This design was run with modified .lib files in place of the original ASAP7 PDK's. Gate delays, capacitances and power were changed (see the excerpt below), so these are not the results of the original ASAP7. The PDK's .lef, .gds and wire RC files are unchanged.

### src/rtl/vga_timing_gen.sv
// vga_timing_gen -- raster timing generator for a VGA-style display.
//
// Produces the pixel column / line counters and the sync, display-enable and
// line/frame start strobes for a configurable video mode. Every output is a
// register; sync and display-enable are decoded from the counter values about
// to be loaded, so they carry no skew relative to the counter outputs.
//
// Parameters
//   H_ACTIVE/H_FP/H_SYNC/H_BP  horizontal active, front porch, sync, back porch
//   V_ACTIVE/V_FP/V_SYNC/V_BP  vertical equivalents, in lines
//   HS_POL/VS_POL              asserted sync level (0 = active-low)
//   CNT_W                      counter width; both totals must fit in 2^CNT_W
//
// Ports
//   PixClk      in   pixel clock, all state on its rising edge
//   Locked      in   asynchronous active-low reset (e.g. PLL lock)
//   PixEn       in   pixel clock-enable; state advances only when high
//   Hcounter    out  current pixel column, 0..H_TOTAL-1
//   Vcounter    out  current line, 0..V_TOTAL-1
//   Hsync       out  horizontal sync, HS_POL while asserted
//   Vsync       out  vertical sync, VS_POL while asserted
//   DispEn      out  high inside the active area
//   LineStart   out  one-cycle pulse after Hcounter is loaded with 0
//   FrameStart  out  one-cycle pulse after (Hcounter,Vcounter) is loaded with (0,0)

module vga_timing_gen #(
  parameter int H_ACTIVE = 640,
  parameter int H_FP     = 16,
  parameter int H_SYNC   = 96,
  parameter int H_BP     = 48,
  parameter int V_ACTIVE = 480,
  parameter int V_FP     = 10,
  parameter int V_SYNC   = 2,
  parameter int V_BP     = 33,
  parameter bit HS_POL   = 1'b0,
  parameter bit VS_POL   = 1'b0,
  parameter int CNT_W    = 10
) (
  input  logic             PixClk,
  input  logic             Locked,
  input  logic             PixEn,
  output logic [CNT_W-1:0] Hcounter,
  output logic [CNT_W-1:0] Vcounter,
  output logic             Hsync,
  output logic             Vsync,
  output logic             DispEn,
  output logic             LineStart,
  output logic             FrameStart
);

  localparam int H_TOTAL = H_ACTIVE + H_FP + H_SYNC + H_BP;
  localparam int V_TOTAL = V_ACTIVE + V_FP + V_SYNC + V_BP;

  localparam logic [CNT_W-1:0] H_LAST     = CNT_W'(H_TOTAL - 1);
  localparam logic [CNT_W-1:0] V_LAST     = CNT_W'(V_TOTAL - 1);
  localparam logic [CNT_W-1:0] H_ACT_END  = CNT_W'(H_ACTIVE);
  localparam logic [CNT_W-1:0] V_ACT_END  = CNT_W'(V_ACTIVE);
  localparam logic [CNT_W-1:0] HS_FIRST   = CNT_W'(H_ACTIVE + H_FP);
  localparam logic [CNT_W-1:0] HS_LAST    = CNT_W'(H_ACTIVE + H_FP + H_SYNC - 1);
  localparam logic [CNT_W-1:0] VS_FIRST   = CNT_W'(V_ACTIVE + V_FP);
  localparam logic [CNT_W-1:0] VS_LAST    = CNT_W'(V_ACTIVE + V_FP + V_SYNC - 1);

  // Sync level for a counter value: asserted level inside [first, last].
  // A zero-width sync (last < first) never asserts.
  function automatic logic sync_level(input logic [CNT_W-1:0] cnt,
                                      input logic [CNT_W-1:0] first,
                                      input logic [CNT_W-1:0] last,
                                      input logic             pol);
    return ((cnt >= first) && (cnt <= last)) ? pol : ~pol;
  endfunction

  logic             h_wrap;
  logic             v_wrap;
  logic [CNT_W-1:0] h_nxt;
  logic [CNT_W-1:0] v_nxt;

  // ---- stage 0: next raster position, assuming this edge is enabled ----
  always_comb begin
    h_wrap = (Hcounter == H_LAST);
    v_wrap = (Vcounter == V_LAST);
    h_nxt  = h_wrap ? '0 : Hcounter + 1'b1;
    v_nxt  = Vcounter;
    if (h_wrap) begin
      v_nxt = v_wrap ? '0 : Vcounter + 1'b1;
    end
  end

  // ---- stage 1: counters and their decodes registered together ----
  // Reset parks the raster on its last position so the first enabled edge
  // lands on (0,0) and the first frame is complete.
  always_ff @(posedge PixClk or negedge Locked) begin
    if (!Locked) begin
      Hcounter   <= H_LAST;
      Vcounter   <= V_LAST;
      Hsync      <= ~HS_POL;
      Vsync      <= ~VS_POL;
      DispEn     <= 1'b0;
      LineStart  <= 1'b0;
      FrameStart <= 1'b0;
    end else begin
      // Strobes are rewritten every edge, so they drop after one PixClk
      // cycle even when the following edge is not enabled.
      LineStart  <= PixEn && h_wrap;
      FrameStart <= PixEn && h_wrap && v_wrap;
      if (PixEn) begin
        Hcounter <= h_nxt;
        Vcounter <= v_nxt;
        Hsync    <= sync_level(h_nxt, HS_FIRST, HS_LAST, HS_POL);
        Vsync    <= sync_level(v_nxt, VS_FIRST, VS_LAST, VS_POL);
        DispEn   <= (h_nxt < H_ACT_END) && (v_nxt < V_ACT_END);
      end
    end
  end

endmodule

### config.mk
export PLATFORM = asap7
export DESIGN_NAME = vga_timing_gen
export DESIGN_NICKNAME = d
export VERILOG_FILES = /design/src/rtl/vga_timing_gen.sv
export SDC_FILE = /design/constraint.sdc
export NUM_CORES = 1
export LEC_CHECK = 0
export BUFFER_PORTS_ARGS = -buffer_cell BUFx2_ASAP7_75t_R
export CORE_ASPECT_RATIO = 1.1
export CORE_MARGIN = 0.75
export CORE_UTILIZATION = 35
export CORNER = WC
export DETAILED_ROUTE_END_ITERATION = 16
export GPL_TIMING_DRIVEN = 0
export SYNTH_ARGS = -nofsm -noshare
export SYNTH_HDL_FRONTEND = slang
export SYNTH_SLANG_ARGS = --single-unit
export WC_NLDM_LIB_FILES = /design/modified/asap7sc7p5t_AO_RVT_SS_nldm_211120.lib /design/modified/asap7sc7p5t_INVBUF_RVT_SS_nldm_220122.lib /design/modified/asap7sc7p5t_OA_RVT_SS_nldm_211120.lib /design/modified/asap7sc7p5t_SIMPLE_RVT_SS_nldm_211120.lib /design/modified/asap7sc7p5t_SEQ_RVT_SS_nldm_220123.lib
### constraint.sdc
# times in ps, capacitances in fF
create_clock -name PixClk -period 660 [get_ports PixClk]
set_input_delay 0 -clock PixClk [delete_from_list [all_inputs] [get_ports PixClk]]
set_output_delay 0 -clock PixClk [all_outputs]
set_load 0.5 [all_outputs]
### asap7_excerpts/config.mk
# Some lines of asap7/config.mk
# A value set with ?= is a default, which the design's own settings replace.
export DONT_USE_CELLS          = *x1p*_ASAP7* *xp*_ASAP7*
export DONT_USE_CELLS          += SDF* ICG*
export MIN_ROUTING_LAYER       ?= M2
export MIN_CLK_ROUTING_LAYER   ?= M4
export MAX_ROUTING_LAYER       ?= M7
### asap7_excerpts/tech.lef
# Some lines of asap7/lef/asap7_tech_1x_201209.lef
LAYER M2
  TYPE ROUTING ;
  DIRECTION HORIZONTAL ;
  WIDTH 0.018 ;
  PITCH 0.045 0.036 ;
END M2
LAYER M3
  TYPE ROUTING ;
  DIRECTION VERTICAL ;
  PITCH 0.036 ;
  WIDTH 0.018 ;
END M3
LAYER M4
  TYPE ROUTING ;
  DIRECTION HORIZONTAL ;
  PITCH 0.048 ;
  WIDTH 0.024 ;
END M4
LAYER M5
  TYPE ROUTING ;
  DIRECTION VERTICAL ;
  PITCH 0.048 ;
  WIDTH 0.024 ;
END M5
LAYER M6
  TYPE ROUTING ;
  DIRECTION HORIZONTAL ;
  PITCH 0.064 ;
  WIDTH 0.032 ;
END M6
LAYER M7
  TYPE ROUTING ;
  DIRECTION VERTICAL ;
  PITCH 0.064 ;
  WIDTH 0.032 ;
  TYPE ROUTING ;
  DIRECTION VERTICAL ;
END M7
# Some lines of asap7/lef/asap7sc7p5t_28_R_1x_220121a.lef
SITE asap7sc7p5t
  CLASS CORE ;
  SIZE 0.054 BY 0.270 ;
END asap7sc7p5t
### asap7_excerpts/setRC.tcl
# Some lines of asap7/setRC.tcl
# Resistance in kohm and capacitance in fF, per um of wire. Final timing uses extracted values instead.
set_layer_rc -layer M2 -resistance 4.62311E-02 -capacitance 1.84542E-01
set_layer_rc -layer M3 -resistance 3.63251E-02 -capacitance 1.53955E-01
set_layer_rc -layer M4 -resistance 2.03083E-02 -capacitance 1.89434E-01
set_layer_rc -layer M5 -resistance 1.93005E-02 -capacitance 1.71593E-01
set_layer_rc -layer M6 -resistance 1.18619E-02 -capacitance 1.76146E-01
set_layer_rc -layer M7 -resistance 1.25311E-02 -capacitance 1.47030E-01
set_wire_rc -signal -resistance 3.23151E-02 -capacitance 1.73323E-01
set_wire_rc -clock -resistance 5.13971E-02 -capacitance 1.44549E-01
### asap7_excerpts/modified/cells.lib
/* Modified .lib (not the original ASAP7 values) */
/* Excerpt of the modified library that the flow read. It holds, for a selection of cell families,
   the type with the most instances after synthesis of the first run. It also covers part of the
   worst setup path after layout of the first run. Some of that path's arcs have their delay table,
   with only the index points near the path's slews and loads. Of an arc's conditions, only those
   that set its delay on the path are kept. Further tables are examples, with their first few index
   points only. All files have the units and conditions of the first. Everything else is left out.
   */
/* /design/modified/asap7sc7p5t_AO_RVT_SS_nldm_211120.lib (modified) */
library (asap7sc7p5t_AO_RVT_SS_nldm_211120) {
  delay_model : table_lookup;
  capacitive_load_unit (1,ff);
  leakage_power_unit : "1pW";
  time_unit : "1ps";
  voltage_unit : "1V";
  nom_voltage : 0.63;
  lu_table_template (delay_template_7x7_x1) {
    variable_1 : input_net_transition;
    variable_2 : total_output_net_capacitance;
  }
  cell (AO221x1_ASAP7_75t_R) {
    area : 0.1458;
    pin (Y) {
      direction : output;
      function : "(A1 * A2) + (B1 * B2) + (C)";
      max_capacitance : 46.08;
      timing () {
        related_pin : "B1";
        timing_sense : positive_unate;
        timing_type : combinational;
        when : "(A1 * !A2 * B2 * !C)";
        cell_fall (delay_template_7x7_x1) {
          index_1 ("10, 20, 40");
          index_2 ("1.44, 2.88, 5.76");
          values ( \
            "51.819, 61.559, 78.2969", \
            "54.2673, 64.0107, 80.7507", \
            "60.0993, 69.9394, 86.6472" \
          );
        }
      }
    }
    pin (A1) {
      direction : input;
      capacitance : 0.441527;
      rise_capacitance : 0.438662;
      fall_capacitance : 0.441527;
    }
    pin (A2) {
      direction : input;
      capacitance : 0.408715;
      rise_capacitance : 0.407797;
      fall_capacitance : 0.408715;
    }
    pin (B1) {
      direction : input;
      capacitance : 0.488493;
      rise_capacitance : 0.48838;
      fall_capacitance : 0.488493;
    }
    pin (B2) {
      direction : input;
      capacitance : 0.455572;
      rise_capacitance : 0.455572;
      fall_capacitance : 0.45144;
    }
    pin (C) {
      direction : input;
      capacitance : 0.452374;
      rise_capacitance : 0.448142;
      fall_capacitance : 0.452374;
    }
  }
  cell (AOI21x1_ASAP7_75t_R) {
    area : 0.11664;
    leakage_power () {
      value : 850.122;
    }
    pin (Y) {
      direction : output;
      function : "(!A1 * !B) + (!A2 * !B)";
      max_capacitance : 23.04;
    }
    pin (A1) {
      direction : input;
      capacitance : 1.03974;
      rise_capacitance : 1.03102;
      fall_capacitance : 1.03974;
    }
    pin (A2) {
      direction : input;
      capacitance : 0.894206;
      rise_capacitance : 0.894206;
      fall_capacitance : 0.891934;
    }
    pin (B) {
      direction : input;
      capacitance : 1.07701;
      rise_capacitance : 1.07701;
      fall_capacitance : 1.07488;
    }
  }
}
/* /design/modified/asap7sc7p5t_INVBUF_RVT_SS_nldm_220122.lib (modified) */
library (asap7sc7p5t_INVBUF_RVT_SS_nldm_211120) {
  lu_table_template (delay_template_7x7_x1) {
    variable_1 : input_net_transition;
    variable_2 : total_output_net_capacitance;
  }
  power_lut_template (power_template_7x7_x1) {
    variable_1 : input_transition_time;
    variable_2 : total_output_net_capacitance;
  }
  cell (BUFx3_ASAP7_75t_R) {
    area : 0.08748;
    pin (Y) {
      direction : output;
      function : "A";
      max_capacitance : 92.16;
      timing () {
        related_pin : "A";
        timing_sense : positive_unate;
        timing_type : combinational;
        cell_fall (delay_template_7x7_x1) {
          index_1 ("20, 40");
          index_2 ("1.44, 2.88");
          values ( \
            "39.4132, 43.854", \
            "48.5214, 52.9283" \
          );
        }
      }
    }
    pin (A) {
      direction : input;
      capacitance : 0.687617;
      rise_capacitance : 0.687558;
      fall_capacitance : 0.687617;
    }
  }
  cell (BUFx6f_ASAP7_75t_R) {
    area : 0.1458;
    leakage_power () {
      value : 2093.35;
    }
    pin (Y) {
      direction : output;
      function : "A";
      max_capacitance : 184.32;
    }
    pin (A) {
      direction : input;
      capacitance : 1.30951;
      rise_capacitance : 1.30951;
      fall_capacitance : 1.30808;
    }
  }
  cell (INVx1_ASAP7_75t_R) {
    area : 0.04374;
    leakage_power () {
      value : 374.794;
    }
    pin (Y) {
      direction : output;
      function : "!A";
      max_capacitance : 46.08;
      timing () {
        related_pin : "A";
        timing_sense : negative_unate;
        timing_type : combinational;
        cell_rise (delay_template_7x7_x1) {
          index_1 ("5, 10, 20");
          index_2 ("0.72, 1.44");
          values ( \
            "11.9232, 17.548", \
            "14.0466, 19.7101", \
            "18.252, 24.0346" \
          );
        }
      }
      internal_power () {
        related_pin : "A";
        rise_power (power_template_7x7_x1) {
          index_1 ("5, 10, 20");
          index_2 ("0.72, 1.44, 2.88");
          values ( \
            "0.084373, 0.0856755, 0.0866014", \
            "0.0819611, 0.0838176, 0.0849091", \
            "0.0791974, 0.080481, 0.0818488" \
          );
        }
      }
    }
    pin (A) {
      direction : input;
      capacitance : 0.625067;
      rise_capacitance : 0.625067;
      fall_capacitance : 0.624361;
    }
  }
}
/* /design/modified/asap7sc7p5t_OA_RVT_SS_nldm_211120.lib (modified) */
library (asap7sc7p5t_OA_RVT_SS_nldm_211120) {
  lu_table_template (delay_template_7x7_x1) {
    variable_1 : input_net_transition;
    variable_2 : total_output_net_capacitance;
  }
  cell (OA21x2_ASAP7_75t_R) {
    area : 0.10206;
    leakage_power () {
      value : 898.445;
    }
    pin (Y) {
      direction : output;
      function : "(A1 * B) + (A2 * B)";
      max_capacitance : 92.16;
      timing () {
        related_pin : "A1";
        timing_sense : positive_unate;
        timing_type : combinational;
        cell_rise (delay_template_7x7_x1) {
          index_1 ("5, 10");
          index_2 ("1.44, 2.88");
          values ( \
            "30.4993, 36.3595", \
            "32.0457, 37.914" \
          );
        }
      }
    }
    pin (A1) {
      direction : input;
      capacitance : 0.595086;
      rise_capacitance : 0.589664;
      fall_capacitance : 0.595086;
    }
    pin (A2) {
      direction : input;
      capacitance : 0.629792;
      rise_capacitance : 0.629792;
      fall_capacitance : 0.628888;
    }
    pin (B) {
      direction : input;
      capacitance : 0.616665;
      rise_capacitance : 0.616665;
      fall_capacitance : 0.609635;
    }
  }
}
/* /design/modified/asap7sc7p5t_SIMPLE_RVT_SS_nldm_211120.lib (modified) */
library (asap7sc7p5t_SIMPLE_RVT_SS_nldm_211120) {
  lu_table_template (delay_template_7x7_x1) {
    variable_1 : input_net_transition;
    variable_2 : total_output_net_capacitance;
  }
  power_lut_template (power_template_7x7_x1) {
    variable_1 : input_transition_time;
    variable_2 : total_output_net_capacitance;
  }
  cell (AND2x2_ASAP7_75t_R) {
    area : 0.08748;
    leakage_power () {
      value : 880.799;
    }
    pin (Y) {
      direction : output;
      function : "(A * B)";
      max_capacitance : 92.16;
      timing () {
        related_pin : "A";
        timing_sense : positive_unate;
        timing_type : combinational;
        cell_rise (delay_template_7x7_x1) {
          index_1 ("5, 10");
          index_2 ("1.44, 2.88, 5.76");
          values ( \
            "27.1983, 32.6519, 42.2573", \
            "28.5689, 34.0198, 43.6319" \
          );
        }
      }
    }
    pin (A) {
      direction : input;
      capacitance : 0.59517;
      rise_capacitance : 0.59517;
      fall_capacitance : 0.581415;
    }
    pin (B) {
      direction : input;
      capacitance : 0.652216;
      rise_capacitance : 0.651551;
      fall_capacitance : 0.652216;
    }
  }
  cell (NAND2x1_ASAP7_75t_R) {
    area : 0.08748;
    leakage_power () {
      value : 367.164;
    }
    pin (Y) {
      direction : output;
      function : "(!A) + (!B)";
      max_capacitance : 46.08;
      timing () {
        related_pin : "A";
        timing_sense : negative_unate;
        timing_type : combinational;
        cell_rise (delay_template_7x7_x1) {
          index_1 ("5, 10, 20");
          index_2 ("0.72, 1.44");
          values ( \
            "13.8885, 18.2924", \
            "15.414, 19.8557", \
            "18.6964, 23.1111" \
          );
        }
      }
    }
    pin (A) {
      direction : input;
      capacitance : 1.10063;
      rise_capacitance : 1.10063;
      fall_capacitance : 1.06198;
    }
    pin (B) {
      direction : input;
      capacitance : 1.10009;
      rise_capacitance : 1.09998;
      fall_capacitance : 1.10009;
    }
  }
  cell (NOR2x1_ASAP7_75t_R) {
    area : 0.08748;
    leakage_power () {
      value : 676.265;
    }
    pin (Y) {
      direction : output;
      function : "(!A * !B)";
      max_capacitance : 46.08;
      timing () {
        related_pin : "A";
        timing_sense : negative_unate;
        timing_type : combinational;
        cell_rise (delay_template_7x7_x1) {
          index_1 ("5, 10, 20");
          index_2 ("0.72, 1.44, 2.88");
          values ( \
            "13.2475, 17.6651, 26.4038", \
            "14.798, 19.2483, 28.023", \
            "17.4821, 21.9657, 30.7938" \
          );
        }
      }
    }
    pin (A) {
      direction : input;
      capacitance : 0.959009;
      rise_capacitance : 0.931354;
      fall_capacitance : 0.959009;
    }
    pin (B) {
      direction : input;
      capacitance : 0.974767;
      rise_capacitance : 0.974767;
      fall_capacitance : 0.97301;
    }
  }
  cell (OR3x1_ASAP7_75t_R) {
    area : 0.08748;
    leakage_power () {
      value : 757.096;
    }
    pin (Y) {
      direction : output;
      function : "(A) + (B) + (C)";
      max_capacitance : 46.08;
      timing () {
        related_pin : "A";
        timing_sense : positive_unate;
        timing_type : combinational;
        cell_fall (delay_template_7x7_x1) {
          index_1 ("40, 80");
          index_2 ("0.72, 1.44");
          values ( \
            "48.7704, 54.2611", \
            "58.1873, 64.1409" \
          );
        }
      }
    }
    pin (A) {
      direction : input;
      capacitance : 0.730408;
      rise_capacitance : 0.730408;
      fall_capacitance : 0.729424;
    }
    pin (B) {
      direction : input;
      capacitance : 0.679501;
      rise_capacitance : 0.670731;
      fall_capacitance : 0.679501;
    }
    pin (C) {
      direction : input;
      capacitance : 0.680194;
      rise_capacitance : 0.668312;
      fall_capacitance : 0.680194;
    }
  }
  cell (TIEHIx1_ASAP7_75t_R) {
    area : 0.04374;
    leakage_power () {
      value : 0.778679;
    }
    pin (H) {
      direction : output;
      function : "1";
    }
  }
  cell (XNOR2x2_ASAP7_75t_R) {
    area : 0.16038;
    leakage_power () {
      value : 1377.58;
    }
    pin (Y) {
      direction : output;
      function : "(A * B) + (!A * !B)";
      max_capacitance : 92.16;
      timing () {
        related_pin : "A";
        timing_sense : positive_unate;
        timing_type : combinational;
        when : "B";
        cell_rise (delay_template_7x7_x1) {
          index_1 ("5, 10, 20");
          index_2 ("1.44, 2.88");
          values ( \
            "44.794, 53.0607", \
            "46.653, 54.9227", \
            "50.3169, 58.5714" \
          );
        }
      }
      internal_power () {
        related_pin : "B";
        when : "!A";
        rise_power (power_template_7x7_x1) {
          index_1 ("5, 10");
          index_2 ("1.44, 2.88, 5.76");
          values ( \
            "0.463041, 0.469648, 0.476043", \
            "0.458804, 0.465271, 0.471691" \
          );
        }
      }
    }
    pin (A) {
      direction : input;
      capacitance : 1.04654;
      rise_capacitance : 1.0456;
      fall_capacitance : 1.04654;
    }
    pin (B) {
      direction : input;
      capacitance : 0.996198;
      rise_capacitance : 0.996198;
      fall_capacitance : 0.897432;
    }
  }
}
/* /design/modified/asap7sc7p5t_SEQ_RVT_SS_nldm_220123.lib (modified) */
library (asap7sc7p5t_SEQ_RVT_SS_nldm_220123) {
  lu_table_template (delay_template_7x7) {
    variable_1 : input_net_transition;
    variable_2 : total_output_net_capacitance;
  }
  power_lut_template (passive_power_template_7x1) {
    variable_1 : input_transition_time;
  }
  cell (DFFASRHQNx1_ASAP7_75t_R) {
    area : 0.37908;
    leakage_power () {
      value : 2162.37;
    }
    pin (QN) {
      direction : output;
      function : "IQN";
      max_capacitance : 46.08;
      timing () {
        related_pin : "CLK";
        timing_sense : non_unate;
        timing_type : rising_edge;
        cell_fall (delay_template_7x7) {
          index_1 ("80, 160");
          index_2 ("2.88, 5.76");
          values ( \
            "127.4, 147.952", \
            "143.06, 163.615" \
          );
        }
      }
    }
    pin (CLK) {
      direction : input;
      capacitance : 0.407943;
      rise_capacitance : 0.407943;
      fall_capacitance : 0.407392;
      internal_power () {
        when : "(!D * !RESETN * !SETN * !QN)";
        rise_power (passive_power_template_7x1) {
          index_1 ("5, 10, 20");
          values ( \
            "0.178305, 0.176985, 0.174893" \
          );
        }
      }
    }
    pin (D) {
      direction : input;
      capacitance : 0.496142;
      rise_capacitance : 0.496142;
      fall_capacitance : 0.490391;
    }
    pin (RESETN) {
      direction : input;
      capacitance : 0.661783;
      rise_capacitance : 0.661783;
      fall_capacitance : 0.659002;
    }
    pin (SETN) {
      direction : input;
      capacitance : 0.964825;
      rise_capacitance : 0.964825;
      fall_capacitance : 0.964346;
    }
    ff (IQN,IQNN) {
      clear : "!SETN";
      clocked_on : "CLK";
      next_state : "!D";
      preset : "!RESETN";
    }
  }
}
Results with the modified .lib:
Use of the excerpt's cells after synthesis of the first run
{"cell": "DFFASRHQNx1", "count": 25, "area_um2": 9.477}
{"cell": "INVx1", "count": 25, "area_um2": 1.094}
{"cell": "XNOR2x2", "count": 14, "area_um2": 2.245}
{"cell": "OR3x1", "count": 9, "area_um2": 0.787}
{"cell": "AND2x2", "count": 8, "area_um2": 0.700}
{"cell": "NOR2x1", "count": 7, "area_um2": 0.612}
{"cell": "OA21x2", "count": 6, "area_um2": 0.612}
{"cell": "NAND2x1", "count": 5, "area_um2": 0.437}
{"cell": "AOI21x1", "count": 4, "area_um2": 0.467}
{"cell": "BUFx6f", "count": 3, "area_um2": 0.437}
{"cell": "BUFx3", "count": 3, "area_um2": 0.262}
{"cell": "AO221x1", "count": 2, "area_um2": 0.292}
{"cell": "TIEHIx1", "count": 1, "area_um2": 0.044}
{"cell": "types not in the excerpt (22)", "count": 49, "area_um2": 5.540}
{"cell": "all cells", "count": 161, "area_um2": 23.007}

Slew, load and delay along the final worst setup path of the first run
Extracted parasitics: loads include the wires, and delays are computed at the effective capacitance, not at the whole load.
{"block": "layout_launch", "path_type": "reg-to-reg", "launch_clk_at_ps": 100.3}
{"cell": "DFFASRHQNx1", "pins": "CLK to QN", "edge_in_out": "rise to fall", "wire_delay_in_ps": 0.0, "input_transition_ps": 84.6, "fanout": 5, "load_fF": 4.33, "arc_delay_ps": 138.4, "t_out_ps": 238.7}
{"cell": "OR4x1", "pins": "A to Y", "edge_in_out": "fall to fall", "wire_delay_in_ps": 0.3, "input_transition_ps": 76.8, "fanout": 1, "load_fF": 1.46, "arc_delay_ps": 72.9, "t_out_ps": 312.0}
{"cell": "BUFx6f", "pins": "A to Y", "edge_in_out": "fall to fall", "wire_delay_in_ps": 0.2, "input_transition_ps": 31.3, "fanout": 8, "load_fF": 7.92, "arc_delay_ps": 49.6, "t_out_ps": 361.8}
{"cell": "OR5x1", "pins": "E to Y", "edge_in_out": "fall to fall", "wire_delay_in_ps": 0.7, "input_transition_ps": 28.4, "fanout": 3, "load_fF": 3.45, "arc_delay_ps": 96.5, "t_out_ps": 459.0}
{"cell": "OR3x1", "pins": "A to Y", "edge_in_out": "fall to fall", "wire_delay_in_ps": 0.7, "input_transition_ps": 57.1, "fanout": 1, "load_fF": 0.62, "arc_delay_ps": 52.0, "t_out_ps": 511.8}
{"cell": "AO221x1", "pins": "B1 to Y", "edge_in_out": "fall to fall", "wire_delay_in_ps": 0.1, "input_transition_ps": 18.4, "fanout": 2, "load_fF": 1.65, "arc_delay_ps": 55.3, "t_out_ps": 567.1}
{"cell": "AO32x1", "pins": "A1 to Y", "edge_in_out": "fall to fall", "wire_delay_in_ps": 0.2, "input_transition_ps": 31.7, "fanout": 1, "load_fF": 0.78, "arc_delay_ps": 50.8, "t_out_ps": 618.1}
{"cell": "BUFx3", "pins": "A to Y", "edge_in_out": "fall to fall", "wire_delay_in_ps": 0.1, "input_transition_ps": 20.4, "fanout": 1, "load_fF": 0.59, "arc_delay_ps": 36.9, "t_out_ps": 655.1}
{"block": "layout_path_end", "arrival_time_ps": 655.1, "required_time_ps": 760.9, "path_slack_ps": 105.8}

Results with the modified .lib:
==> summary by stage, run 1 <==
Worst setup path
The worst setup path is captured at a flop. The slowest stage of the critical path is the DFFASRHQNx1_ASAP7_75t_R cell. The largest single stage delay on the critical path is ~140 ps. The required time at the worst-slack endpoint is about 760 ps. STA puts the critical path data arrival time at roughly 660 ps. The class of the most critical setup path is reg2reg. Along the worst path, the maximum fanout reaches 8. The signal on the critical path passes through OR4x1 > BUFx6f > OR5x1 > OR3x1 > AO221x1 > AO32x1 > BUFx3. The worst setup path is launched from a flop. The number of buffer and inverter instances along the worst setup path is 2. The cell family contributing the most delay on the critical path is simple AND/OR/NAND/NOR gates.

CTS
The number of clock buffers added by TritonCTS is 3. The insertion delay to the later sink of the worst-skew pair is roughly 100 ps. CTS built an H-tree with a depth of 1. The count of buffers added by post-CTS timing repair for setup is 0. After clock tree synthesis, the clock-pin slew on the worst setup and hold paths is 85 ps. The clock passes through at most 2 buffers.

The TritonCTS clock tree is built. The TritonCTS sink count is 25. In this run, post-CTS repair resized a total of 0 instances. The post-cts hold buffer count is 6. The cell at the root of the clock tree is BUFx2_ASAP7_75t_R.

Route
Summed over all layers, the routed wires come to around 460 um. The count of nets left with antenna violations once routing finished came out at 0. The count of TritonRoute iterations in the first routing pass is 3. In this run, the number of DRC markers left after iteration 0 of detailed routing was 31.

The total number of vias is 1665. The detail-routed via count per cell is 5.863. In the routed design, unresolved DRC markers number 0.

After detailed routing, the average wire length per cell comes to 1.602 um.

Yosys
The biggest area contributor in the post-synthesis netlist is DFFASRHQNx1_ASAP7_75t_R. Of the total synthesized cell area, the portion taken by AND, OR, NAND and NOR gates is 0.2630. Synthesis handed over a netlist of between 150 and 200 instances. Counting flops with an async set or reset pin after synthesis yields a share of 1.000. Sorting the synthesized cells by area gives the leading types as DFFASRHQNx1_ASAP7_75t_R (41%), XNOR2x2_ASAP7_75t_R (9.8%), INVx1_ASAP7_75t_R (4.8%).

The area share of the largest cell type after synthesis is 0.4119. Of the synthesized area, sequential elements account for 0.4119. By count the netlist is led by DFFASRHQNx1_ASAP7_75t_R (25), INVx1_ASAP7_75t_R (25), XNOR2x2_ASAP7_75t_R (14). The compound-gate portion of the synthesized area is 0.1299. The post-synthesis average cell area is between 0.1 and 0.15 um2. The combinational family with the most area after synthesis is simple AND/OR/NAND/NOR gates. The number of distinct library cell variants in the gate-level netlist after synthesis is 35.

The adder and majority gate portion of the synthesized area is 0. Of the total synthesized cell area, the portion taken by XOR and XNOR cells is 0.1046. Synthesis inferred 25 register bits. The area of the mapped netlist is 23.01 um2.

Among all flip-flop cells after synthesis, the most frequent one is DFFASRHQNx1_ASAP7_75t_R. The total number of yosys warnings is 1.

STA
The transition at the pin with the smallest max-transition slack is 157.1 ps. Setup repair after global routing left no endpoint under its margin. The ratio of final minimum period to clock period is 0.8397. Summed over all failing endpoints, the final setup total negative slack is 0 ps. The worst slew margin relative to its limit is 0.5090. The final-report max-slew violation count is 0.

Setup violations remaining at the end of the flow were counted as 0. The smallest clock period supported by the final layout is computed as between 500 and 600 ps. The total count of hold-check failures in the final report came to 0.

The worst-case clock skew is approximately 12 ps. The highest attainable clock frequency is approximately 1.8 GHz.

Place
The half-perimeter wire length after placement is 335.3 um. The routability-driven placement congestion ratio is 0.5096. The total placed cells including tap cells is between 200 and 300. The count of buffers from port buffering is 27.

Run
Across the run, the number of max-cap violations was 0.

Outcome
The flow ran to the end, and the final reports show no timing, DRC or antenna violations.

Pwr
The worst IR drop on VDD is around 0.0010 V. For this design the ratio of total power to cell area is around 5700 nW/um2. The completed layout was analyzed and its total power is approximately 160 uW. Summed over all cells, the static leakage comes to about 0.13 uW.

Cells and area
The antenna diode count is 0. The count of filler cells inserted in the layout is 355. The ratio of cells with drive above 1 in the final layout is 0.3964. After the flow finishes, the layout carries non-filler instances totaling 284. The final layout contains 226 nets. Relative to the synthesized area, the layout overhead comes to 24.15%.

Hold path
The path class of the tightest hold or removal check is in2reg.

Floorplan
For this design the top-level I/O count stands at 28. The area of the core is 64.63 um2. For this configuration, the core starts out at a cell density of 0.3560.

The overall die width is between 9 and 10 um. The count of standard-cell rows is 31. The die is around 10 um tall. The die covers just over 90 um2.

Global routing
The via count of the first global-routing pass came to about 1600. The aggregate global-route resource usage is 0.06270. The total congestion overflow after global routing is 0.

The first global-routing pass estimated 736 um of wire. The maximum number of pins on one net before global-route repair is 14.
layer usage:
| metal | up-vias | wire length [um] | GRT usage |
|---|---|---|---|
| M6 | 0 | 0 | 0 |
| M1 | 651 | - | - |
| M7 | - | 0 | 0 |
| M5 | 0 | 15 | 0.02198 |
| M3 | 82 | 229 | 0.1284 |
| M2 | 914 | 177 | 0.1401 |
| M4 | 18 | 31 | 0.01362 |
flip-flops by register name, summed over array words and instances (netlist names):
| name | cells |
|---|---|
| Hcounter | 10 |
| Vcounter | 10 |
| DispEn | 1 |
| FrameStart | 1 |
| Hsync | 1 |
| LineStart | 1 |
| Vsync | 1 |
report_power, final:
part           internal (uW)  switching, uW  total, uW
Clock                   4.23           10.1       14.3
Combinational           48.9           42.9       91.9
Sequential              41.0           14.8       55.8
Total                   94.2           67.8        162
final timing paths:
kind	from	endpoint	slack, ps	cells after the start
worst max-delay path	Hcounter[0]	DispEn	106	7
worst min-delay path	PixEn	LineStart	22	4
worst max register to register	Hcounter[0]	DispEn	106	7
worst min register to register	Hcounter[9]	Hcounter[9]	109	1
max in group asynchronous	Locked	LineStart	477	5
min in group asynchronous	Locked	Hcounter[3]	24	4
logic make-up (layout without fill, tap and decap cells):
logic type	count (synthesis)	after routing
DFF	25	25
other	1	25
and+or+nand+nor	62	62
buffers and inverters	34	71
xor gates and xnor gates	15	15
AOI/OAI and AO/OA	24	24
worst min-delay path, stage by stage:
cell and delay (ps):
BUFx2_ASAP7_75t_R 30, BUFx2_ASAP7_75t_R 47, BUFx2_ASAP7_75t_R 46, AND3x1_ASAP7_75t_R 31
metrics by stage:
| step | cell area [um2] | utilization | setup slack [ps] | hold slack, ps |
|---|---|---|---|---|
| global placement | 27.83 | 0.4306 | 120.7 | 62.83 |
| global route | 28.56 | 0.4419 | 102.8 | 17.16 |
| finish | 28.56 | 0.4419 | 105.8 | 22.22 |
| floorplan | 24.06 | - | 144.2 | -42.84 |
| CTS | 28.56 | 0.4419 | 110.5 | 18.62 |
| detailed placement | 27.83 | 0.4306 | 120.3 | 64.72 |
cells in the final DEF, fill, tap and decap left out, types with 2 or more instances in the layout:
cell type,Yosys,routed
AND2x2_ASAP7_75t_R,8,8
AND3x1_ASAP7_75t_R,5,5
AND4x1_ASAP7_75t_R,6,6
AND5x1_ASAP7_75t_R,2,2
AO21x1_ASAP7_75t_R,3,3
AO221x1_ASAP7_75t_R,2,2
AOI21x1_ASAP7_75t_R,4,4
BUFx2_ASAP7_75t_R,1,38
BUFx3_ASAP7_75t_R,3,3
BUFx6f_ASAP7_75t_R,3,3
DFFASRHQNx1_ASAP7_75t_R,25,25
INVx1_ASAP7_75t_R,25,25
NAND2x1_ASAP7_75t_R,5,5
NOR2x1_ASAP7_75t_R,7,7
OA211x2_ASAP7_75t_R,2,2
OA21x2_ASAP7_75t_R,6,6
OAI21x1_ASAP7_75t_R,2,2
OR2x2_ASAP7_75t_R,3,3
OR3x1_ASAP7_75t_R,9,9
OR4x1_ASAP7_75t_R,6,6
OR4x2_ASAP7_75t_R,3,3
OR5x1_ASAP7_75t_R,4,4
OR5x2_ASAP7_75t_R,2,2
TIEHIx1_ASAP7_75t_R,1,25
XNOR2x2_ASAP7_75t_R,14,14
layout make-up:
cell class / instances / area, um2 / area share
tie cells: 25 / 1.094 / 0.03828
repair buffers: 33 / 2.406 / 0.08423
flip-flops and latches: 25 / 9.477 / 0.3318
plain buffers: 8 / 0.8894 / 0.03114
inverters: 26 / 1.152 / 0.04033
well taps: 62 / 1.808 / 0.06330
multi-input cells: 101 / 11.45 / 0.4007
clock buffers: 4 / 0.2916 / 0.01021
Note: power is estimated with default switching activity, not from simulation.
==> run 2, diff against run 1 <==
- ABC_AREA: default -> 1
- clock period: 660 -> 490 ps (I/O delays scaled with it)
Results with the modified .lib:
==> run 2 against run 1 <==
  * Maximum frequency grew 18%
  * Synthesized cell count grew 27%
  * Global-route usage shrank 0.24 points
  * Via count grew 11%
  * Wire length grew 7.5%
==> summary by stage, run 2 <==
Cells and area
The storage element area is 9.477 um2 (unchanged). The count of filler cells inserted in the layout was 406 (+14%). The leading cell type in the layout, fill and taps excluded is BUFx2_ASAP7_75t_R. The number of non-filler instances in the completed layout is 343 (+21%). The largest registers in the layout are Hcounter x10, Vcounter x10. The library cells used most frequently in the layout, excluding fill and tap cells, are BUFx2_ASAP7_75t_R (51), INVx1_ASAP7_75t_R (30), NOR2x1_ASAP7_75t_R (30). The ratio of cells with drive above 1 in the final layout was 0.3357 (-0.06066). The antenna diode count is 0 (unchanged). Compared with the post-synthesis result, the final layout area differs by 25.30%. The utilization of the core after routing is 0.4512 (+0.009287). The number of nets at the end of the flow is 281 (+24%). The multi-input combinational cell area is 15.13 um2 (+32%).

CTS
The cell at the root of the clock tree is BUFx2_ASAP7_75t_R. The insertion delay to the later sink of the worst-skew pair was 103 ps (+3 ps). The TritonCTS sink count is 25 (unchanged). The TritonCTS clock tree is built.

The clock transition at the registers of the reported paths was 91 ps (+6 ps). The number of buffers inserted during clock tree synthesis is 3 (unchanged). The CTS H-tree depth is 1 (unchanged).

The maximum buffer depth of the clock tree is 2 (unchanged).

Run
The max-capacitance violation count is 0 (unchanged).

Floorplan
The number of top-level pins was 28 (unchanged). The area of the core was 74.10 um2 (+15%). The count of standard-cell rows was 33 (+6.5%). The overall die width is 9.824 um (+6.4%). The initial core utilization was 0.3601 (+0.004123). The overall die area was 104.7 um2 (+13%).

The height of the die is 10.66 um (+6.5%).

Pwr
The share of total power in the clock network is 0.122 (+0.033). The switching power total is 72.62 uW (+7.2%). The ratio of total power to cell area was 4929 nW/um2 (-13%). The net switching fraction of the power is 0.4407 (+0.02255).

The total power after layout is 164.8 uW (+1.7%). The static leakage power is 0.1480 uW (+11%). The internal power of the cells is 92.01 uW (-2.3%). The relative contribution of combinational cells to total power was 0.543 (-0.024).

The sequential share of power is 0.335 (-0.010). The worst IR drop on VDD was 0.001292 V (+27%).

Yosys
The register area share after synthesis is 0.3552 (-0.05672). The flop and latch count out of synthesis came to 25 (unchanged). The synthesized design spends more area on one cell type than any other, namely DFFASRHQNx1_ASAP7_75t_R.

The area share of the largest cell type after synthesis was 0.3552 (-0.05672). The fraction of the mapped netlist area in simple logic gates came to 0.3481 (+0.08510). For this run, the leading register cell type out of synthesis is DFFASRHQNx1_ASAP7_75t_R. The compound-gate portion of the synthesized area is 0.1656 (+0.03566).

In the post-synthesis netlist, the biggest area contributors are DFFASRHQNx1_ASAP7_75t_R (36%), NOR2x1_ASAP7_75t_R (9.8%), OAI21x1_ASAP7_75t_R (7.4%). The fraction of registers with async set/reset was 1.000 (unchanged). The commonest cells after synthesis are INVx1_ASAP7_75t_R (30), NOR2x1_ASAP7_75t_R (30), DFFASRHQNx1_ASAP7_75t_R (25).

The adder and majority gate portion of the synthesized area is 0 (unchanged). The number of distinct library cell variants in the gate-level netlist after synthesis was 27 (-23%). The cell count after synthesis is 204 (+27%). By area, the combinational part of the netlist is dominated by simple AND/OR/NAND/NOR gates. The share of the synthesized netlist area taken by xor and xnor gates is 0.04863 (-0.05593). The area of the mapped netlist is 26.68 um2 (+16%). The post-synthesis average cell area is 0.1308 um2 (-8.5%). The total number of yosys warnings is 1 (unchanged).

STA
The highest attainable clock frequency is 2.121 GHz (+18%). The ratio of final minimum period to clock period is 0.9620 (+0.1223). The worst slew margin relative to its limit is 0.5133 (+0.004330).

The final-report max-slew violation count came to 0 (unchanged). The worst-case clock skew is 12.75 ps (+1.051 ps). The number of failing setup endpoints in the final timing report came to 0 (unchanged). The total count of hold-check failures in the final report is 0 (unchanged).

The time the final worst path needs with I/O delays and setup came to 471.4 ps (-82.85 ps). The transition at the pin with the smallest max-transition slack is 155.7 ps (-1.386 ps).

Place
The routability-driven placement congestion ratio is 0.5283 (+3.7%). The total placed cells including tap cells is 321 (+17%). The half-perimeter wire length after placement is 366.3 um (+9.2%). The count of buffers from port buffering is 27 (unchanged).

Worst setup path
STA classifies the critical path endpoint as a flop. The required time at the worst-slack endpoint is 565 ps (-196 ps). The signal on the critical path passes through NOR2x2 > INVx4 > NOR2x2 > NAND2x2 > NOR2x2 > NOR2x2 > NOR2x2 > NAND2x2 > NOR2x2 > OAI21x1. The number of buffer and inverter instances along the worst setup path is 1 (-1). The maximum fanout along the worst path is 8 (unchanged). The cell class contributing the biggest share of worst-path delay is simple AND/OR/NAND/NOR gates. The data arrival time of the critical path was 546 ps (-109 ps). The critical path startpoint category is a flop. The class of the most critical setup path is reg2reg. Among all stages on the critical path, the largest delay is contributed by DFFASRHQNx1_ASAP7_75t_R.

The cell count of the worst reg-to-reg path was 10 (+3). In this design, the critical path's most frequently occurring cell is NOR2x2_ASAP7_75t_R. The stage delay of the slowest cell on the critical path is 143 ps (+4 ps). The number of stages on the worst setup path is 10 (+3).

Global routing
The maximum number of pins on one net before global-route repair came to 14 (unchanged). The total congestion overflow after global routing is 0 (unchanged). The via count of the first global-routing pass was 1779 (+13%). The wire length of the first global-routing pass was 808 um (+9.8%).

The aggregate global-route resource usage is 0.06028 (-0.002418).

Route
The number of DRC violations after detailed routing was 0 (unchanged). The antenna violation net count after detailed routing is 0 (unchanged). The number of DRC violations after detailed-routing iteration 0 is 29 (-6.5%). The length of routed wiring on M2 is 200 um (+13%). The total length of routed M4 wires is 31 um (unchanged). The total M3 wirelength after detailed routing is 246 um (+7.4%). The detail-routed via count per cell is 5.402 (-7.9%). The total number of vias was 1853 (+11%). The average wire per standard cell is 1.426 um (-11%). The count of TritonRoute iterations in the first routing pass is 2 (-1). The post-detailed-routing wire length is 489 um (+7.5%).

Outcome
The run finished with clean final reports.

Hold path
The worst hold-check path type is in2async.
-- run 2: cell count changes after synthesis, sizes merged, moves of 6 or more --
| cell | before | now |
|---|---|---|
| NAND3 | 0 | 6 |
| XNOR2 | 14 | 2 |
| OR4 | 9 | 0 |
| OAI21 | 2 | 17 |
| AOI21 | 4 | 13 |
| AND4 | 7 | 0 |
| NOR2 | 7 | 38 |
| INV | 26 | 35 |
| OR3 | 9 | 2 |
| NAND2 | 5 | 21 |
-- run 2: routing by layer --
metal	share of wire	up-vias	track usage
M1	-	752	-
M2	0.41	1026	0.1410
M3	0.50	59	0.1218
M4	0.063	16	0.01613
M5	0.022	0	0.01352
M6	0	0	0
M7	0	-	0
-- run 2: worst reg2reg max path, stage by stage, from the launching register on --
cell                     delay, ps
DFFASRHQNx1_ASAP7_75t_R        143
NOR2x2_ASAP7_75t_R              40
INVx4_ASAP7_75t_R               27
NOR2x2_ASAP7_75t_R              30
NAND2x2_ASAP7_75t_R             53
NOR2x2_ASAP7_75t_R              43
NOR2x2_ASAP7_75t_R              22
NOR2x2_ASAP7_75t_R              24
NAND2x2_ASAP7_75t_R             20
NOR2x2_ASAP7_75t_R              20
OAI21x1_ASAP7_75t_R             21
-- run 2: cell type report --
cell class              instances  share of cell area
repair buffers                 45              0.1003
multi-input cells             138              0.4527
inverters                      35             0.05015
tie cells                      25             0.03271
well taps                      66             0.05757
flip-flops and latches         25              0.2835
clock buffers                   4            0.008722
plain buffers                   5             0.01439
-- run 2: worst paths after layout --
check | from | endpoint | slack (ps)
min in group PixClk | PixEn | Vcounter[4] | 27
worst max-delay path | Hcounter[4] | DispEn | 19
max in group asynchronous | Locked | Hcounter[5] | 313
worst min register to register | Hcounter[7] | Hcounter[7] | 98
worst max register to register | Hcounter[4] | DispEn | 19
worst min-delay path | Locked | Hcounter[4] | 21
-- run 2: timing repair --
item                                    CTS  global route
setup buffers                             1            11
hold buffers                              6             0
endpoints found under the setup margin    1             2
hold endpoints to repair                 28             0
resized for setup                         0             1
pin swaps                                 0             3
-- run 2: cell families (layout without fill, tap and decap cells) --
| logic type | Yosys count | in the layout |
|---|---|---|
| AND/OR/NAND/NOR | 90 | 90 |
| AO/OA/AOI/OAI | 40 | 40 |
| buffers and inverters | 40 | 89 |
| flip-flops | 25 | 25 |
| XOR/XNOR | 8 | 8 |
| other | 1 | 25 |
-- run 2: stage by stage --
stage / instance area (um2) / hold slack [ps] / worst slack (ps) / TNS [ps]
after floorplan: 27.73 / -42.84 / 42.65 / 0
after CTS: 32.43 / 23.89 / 2.306 / 0
after global routing: 33.43 / 20.73 / -0.2846 / -0.2846
after detailed placement: 31.62 / 67.62 / 10.60 / 0
final: 33.43 / 21.04 / 18.61 / 0
after global placement: 31.62 / 66.00 / 12.53 / 0
-- run 2: power groups by stage --
stage               Clock, uW  Sequential (uW)  Combinational [uW]
CTS                      20.3             56.7                79.9
detailed placement          0             58.7                77.0
finish                   20.2             55.2                89.4
global route             22.4             56.4                95.1
global placement            0             58.5                76.7
floorplan                   0             57.2                61.9
